File: src/rtl/cpu_ctrl_pkg.sv
// cpu_ctrl_pkg: shared MDU state encoding and constants for the pipeline control logic.
package cpu_ctrl_pkg;
   typedef enum logic [1:0] {IDLE, MULT, DIV, DONE} mdu_state_t;
   localparam int MDU_CNT_W = 6;
   localparam logic [4:0] REG_ZERO = 5'd0;
endpackage

File: src/rtl/mdu_sequencer.sv
// mdu_sequencer: counts the multi-cycle MDU operation and pulses the HI/LO write at the end.
module mdu_sequencer
   import cpu_ctrl_pkg::*;
#(
   parameter int MULT_CYCLES = 4,
   parameter int DIV_CYCLES  = 32
) (
   input  logic clk,
   input  logic rst_n,
   input  logic i_start,
   input  logic i_div,
   output logic o_op,
   output logic o_busy,
   output logic o_hilo_we
);
   localparam logic [MDU_CNT_W-1:0] MULT_LD = MDU_CNT_W'(MULT_CYCLES - 1);
   localparam logic [MDU_CNT_W-1:0] DIV_LD  = MDU_CNT_W'(DIV_CYCLES - 1);
   mdu_state_t r_state, w_next;
   logic [MDU_CNT_W-1:0] r_cnt;
   logic r_op, w_load, w_run;
   assign w_load = r_state == IDLE && i_start;
   assign w_run  = r_state == MULT || r_state == DIV;
   assign w_next = w_load ? (i_div ? DIV : MULT)
                 : r_state == DONE ? IDLE
                 : w_run && r_cnt == '0 ? DONE : r_state;
   always_ff @(posedge clk or negedge rst_n)
      if (!rst_n) begin
         r_state <= IDLE;
         r_cnt   <= '0;
         r_op    <= 1'b0;
      end else begin
         r_state <= w_next;
         r_cnt   <= w_load ? (i_div ? DIV_LD : MULT_LD) : w_run && r_cnt != '0 ? r_cnt - 1'b1 : r_cnt;
         r_op    <= w_load ? i_div : r_op;
      end
   assign o_op      = r_op;
   assign o_busy    = r_state != IDLE;
   assign o_hilo_we = r_state == DONE;
endmodule

File: src/rtl/hazard_ctrl.sv
// hazard_ctrl: load-use / MDU stall and branch flush control for the 5-stage MIPS core.
// Define MDU_INTERLOCK_EN to hold mfhi/mflo in ID while the MDU is busy.
module hazard_ctrl
   import cpu_ctrl_pkg::*;
#(
   parameter int MULT_CYCLES = 4,
   parameter int DIV_CYCLES  = 32
) (
   input  logic       clk,
   input  logic       rst_n,
   input  logic [4:0] id_rs,
   input  logic [4:0] id_rt,
   input  logic       id_uses_rs,
   input  logic       id_uses_rt,
   input  logic       id_mfhi,
   input  logic       id_mflo,
   input  logic       id_mdu_start,
   input  logic       id_mdu_div,
   input  logic       ex_memread,
   input  logic [4:0] ex_rt,
   input  logic       ex_branch_taken,
   output logic       pc_en,
   output logic       ifid_en,
   output logic       ifid_flush,
   output logic       idex_bubble,
   output logic       mdu_start,
   output logic       mdu_op,
   output logic       mdu_busy,
   output logic       hilo_we
);
`ifdef MDU_INTERLOCK_EN
   localparam logic HILO_IL = 1'b1;
`else
   localparam logic HILO_IL = 1'b0;
`endif
   logic w_load_use, w_mdu_struct, w_hilo_dep, w_stall, w_flush;
   assign w_load_use   = ex_memread && ex_rt != REG_ZERO &&
                         ((id_uses_rs && id_rs == ex_rt) || (id_uses_rt && id_rt == ex_rt));
   assign w_mdu_struct = id_mdu_start && mdu_busy;
   assign w_hilo_dep   = HILO_IL && (id_mfhi || id_mflo) && mdu_busy;
   assign w_stall      = w_load_use || w_mdu_struct || w_hilo_dep;
   assign w_flush      = ex_branch_taken;
   // While in reset the front end is frozen and IF/ID and ID/EX are forced to nops.
   assign pc_en       = rst_n && (w_flush || !w_stall);
   assign ifid_en     = rst_n && (w_flush || !w_stall);
   assign ifid_flush  = !rst_n || w_flush;
   assign idex_bubble = !rst_n || w_flush || w_stall;
   assign mdu_start   = rst_n && id_mdu_start && !w_stall && !w_flush;
   mdu_sequencer #(
      .MULT_CYCLES(MULT_CYCLES),
      .DIV_CYCLES (DIV_CYCLES)
   ) u_mdu (
      .clk      (clk),
      .rst_n    (rst_n),
      .i_start  (mdu_start),
      .i_div    (id_mdu_div),
      .o_op     (mdu_op),
      .o_busy   (mdu_busy),
      .o_hilo_we(hilo_we)
   );
endmodule

File: config.mk
export PLATFORM = ihp-sg13g2
export DESIGN_NAME = hazard_ctrl
export DESIGN_NICKNAME = d
export VERILOG_FILES = /design/src/rtl/cpu_ctrl_pkg.sv /design/src/rtl/mdu_sequencer.sv /design/src/rtl/hazard_ctrl.sv
export SDC_FILE = /design/constraint.sdc
export NUM_CORES = 1
export LEC_CHECK = 0
export BUFFER_PORTS_ARGS = -buffer_cell sg13g2_buf_4
export CAP_MARGIN = 20
export CELL_PAD_IN_SITES_DETAIL_PLACEMENT = 0
export CELL_PAD_IN_SITES_GLOBAL_PLACEMENT = 1
export CORE_AREA = 20 20 83 86
export CTS_CLUSTER_DIAMETER = 200
export DETAILED_ROUTE_END_ITERATION = 16
export DIE_AREA = 0 0 103 106
export GPL_ROUTABILITY_DRIVEN = 0
export PLACE_DENSITY_LB_ADDON = 0.12
export SLEW_MARGIN = 40
export SYNTH_ARGS = -nofsm -noshare
export SYNTH_HDL_FRONTEND = slang
export SYNTH_SLANG_ARGS = --single-unit
File: constraint.sdc
create_clock -name clk -period 1.3 [get_ports clk]
set_input_delay 0.195 -clock clk [delete_from_list [all_inputs] [get_ports clk]]
set_output_delay 0.195 -clock clk [all_outputs]
set_load 0.005 [all_outputs]
==> flow_metrics.tcl <==
set metrics [dict create \
    gr-total-overflow 0 \
    dieArea_sq_mm 0.0109 \
    finalHoldViolations 0 \
    crit_type "in -> out" \
    startpoint "ex_rt[3]" \
    cts.sinks 9 \
    fin_crit_sh_pct 92.6 \
    drcViolationCount 0 \
    critPathArrivalTime_ps 1010 \
    end_kind "output port" \
    synth_fp_nets 108 \
    slowest_delay_ps 160 \
    crit_chain "buf_4 -> xor2_1 -> nor4_2 -> a22oi_1 -> o21ai_1 -> or2_1 -> buf_4" \
    cts_buffers 3 \
    cts_tree "built" \
    n_antenna_cell 0 \
    wl_per_cell_um 22.8 \
    final.setup.tns_ps 0 \
    drive_gt1_share_pct 31.7 \
    timing.rr.start "u_mdu.r_state[1]" \
    grtUsagemetal2_pct 9.38 \
    synth_area_sq_mm 0.00123 \
    yosysSeqAreaShare_pct 35.7 \
    finalSetupViolCount 0 \
    root_buffer "buf_2" \
    route.metal3.wl_um 1150 \
    fp-row-count 16 \
    firstDrtPassIters 4 \
    timing.rr.end "u_mdu.r_cnt[3]" \
    cp_top_family "compound AO/OA/AOI/OAI gates" \
    io_pins 33 \
    busiest_layer "Metal2" \
    finalMaxSlewViolations 0 \
    setup.worst_path.end "idex_bubble" \
    placedCellCount 115 \
    fanout_violations 0 \
    dieWidth_um 103 \
    place_ws_ps 51.2 \
    via_per_inst 5.39 \
    grt_max_degree 9 \
    power_density_mw_per_mm2 606 \
    ys_ff_latch 9 \
    synth.area.top_cells "dfrbpq_1 (36%), xor2_1 (9.4%), o21ai_1 (7.4%), mux2_1 (5.9%), or2_1 (3.7%)" \
    clk_latency_ps 160 \
    num_vias 663 \
    n_tap_cell 0 \
    drt_iter0_drc 26 \
    critPathLaunchType "input pin" \
    metal4RoutedLength_um 10 \
    grt_use_metal3_pct 5.79 \
    p_leak_uw 0.136 \
    postRouteAntennaNets 0 \
    crit_top_cell "buf_4" \
    synth_most_common_cell "o21ai_1" \
    ys_types 23 \
    yosysTopAreaCellShare_pct 35.7 \
    clk_path_buf_depth 2 \
    yosysTopAreaCell "dfrbpq_1" \
    instances_no_fill 123 \
    grtUsagemetal4_pct 0 \
    regToRegSetupSlack_ps 280 \
    fin_crit_ps 1200 \
    cts.htree.levels 1 \
    crit_required_ps 1110 \
    final_nets 149 \
    status "finished clean" \
    tightest_slew_ps 210 \
    wirelength_um 2810 \
    avgSynthCellArea_sq_um 14.9 \
    rsz0062_at_grt "false" \
    clkSlewWorstSetupHoldPaths_ps 60 \
    synthFlopType "dfrbpq_1" \
    metal2_length_um 1650 \
    fp.dieH_um 106 \
    netlist_top_cells_count "o21ai_1 (10), dfrbpq_1 (9), xor2_1 (8), inv_1 (6)" \
    path_buf_inv 2 \
    setup_slack_ps 96.7 \
    slew_headroom_pct 91.6 \
    path_max_fanout 3 \
    rr_worst_depth 5 \
    worst-path-stages 7 \
    cp_slowest_cell "o21ai_1" \
    dp_hpwl_um 2380 \
    drv_cap 0 \
    grt_usage_pct 3.66 \
    grt_pass1_wl_um 4260 \
    portBuffers 30 \
    antenna_found_initial 0 \
    skew_ps 8.39 \
    first_global_vias 698 \
    synthCells 83 \
    ir_drop_v 0.00237 \
    initial_core_util_pct 32.7 \
    core_area_sq_mm 0.00377 \
    fmax_ghz 0.831 \
    hold_path.class "in -> async" \
    yosys_warnings 1 \
    cts-hold-fix-buffers 0 \
    area_delta_synth_final_pct 41.9 \
]
## flip-flops by register name (all words and copies together), names as in the netlist
signal         count
u_mdu.o_op         1
u_mdu.r_state      2
u_mdu.r_cnt        6
## worst min path at each step
stage	startpoint	to	slack [ps]
global placement	u_mdu.r_cnt[5]	u_mdu.r_cnt[5]	290
finish	rst_n	u_mdu.r_cnt[1]	220
detailed placement	u_mdu.r_cnt[5]	u_mdu.r_cnt[5]	290
CTS	rst_n	u_mdu.r_cnt[1]	220
floorplan	u_mdu.r_cnt[5]	u_mdu.r_cnt[5]	280
global route	rst_n	u_mdu.r_cnt[1]	220
## power breakdown
part           internal (uW)  switching (uW)  total [uW]
combinational            219             149         368
clock                   48.2            60.7         109
sequential               530            54.2         584
## kinds of logic (layout without fill, tap and decap cells)
logic type             after synthesis  in the layout  synth area share, %
AND/OR/NAND/NOR                     31             31                 25.6
flip-flops                           9              9                 35.7
multiplexers                         4              4                 5.88
AO/OA/AOI/OAI                       19             19                 14.8
XOR/XNOR                            11             11                 12.9
buffers and inverters                9             49                 5.00
## area by class of cell
class	instances	area, sq um
fillers	242	2020
multi-input cells	65	737
repair buffers	39	508
flip-flops and latches	9	441
inverters	6	32.7
clock buffers	3	27.2
clock inverters	1	5.44
## layout by cell type, fill, tap and decap left out, types with 3 or more instances in the layout
| master | n |
|---|---|
| buf_4 | 31 |
| o21ai_1 | 10 |
| dfrbpq_1 | 9 |
| xor2_1 | 8 |
| buf_1 | 8 |
| inv_1 | 7 |
| nand2_1 | 5 |
| or2_1 | 5 |
| and2_1 | 4 |
| a22oi_1 | 4 |
| nor2b_1 | 4 |
| mux2_1 | 4 |
| xnor2_1 | 3 |
| nor2_1 | 3 |
| a21oi_1 | 3 |
| buf_2 | 3 |
## metal layers
metal   part of all wire, %  vias up
Metal1                    -      369
Metal2                   59      290
Metal3                   41        4
Metal4                 0.36        0
Metal5                    0        -
## metrics by stage
step / power [uW] / instance area, sq um / hold slack, ps / util [%]
6_report: 1060 / 1750 / 224 / 46.4
5_1_grt: 1120 / 1750 / 218 / 46.4
4_1_cts: 1070 / 1710 / 221 / 45.3
3_5_place_dp: 958 / 1680 / 292 / 44.5
3_3_place_gp: 955 / 1680 / 289 / 44.5
2_1_floorplan: 827 / 1230 / 277 / -
## what timing repair did
action,in CTS,in global routing
hold endpoints to repair,0,0
endpoints found under the setup margin,0,3
resized for setup,0,2
setup buffers,0,4
No activity file was read; power rests on OpenSTA's default activity.
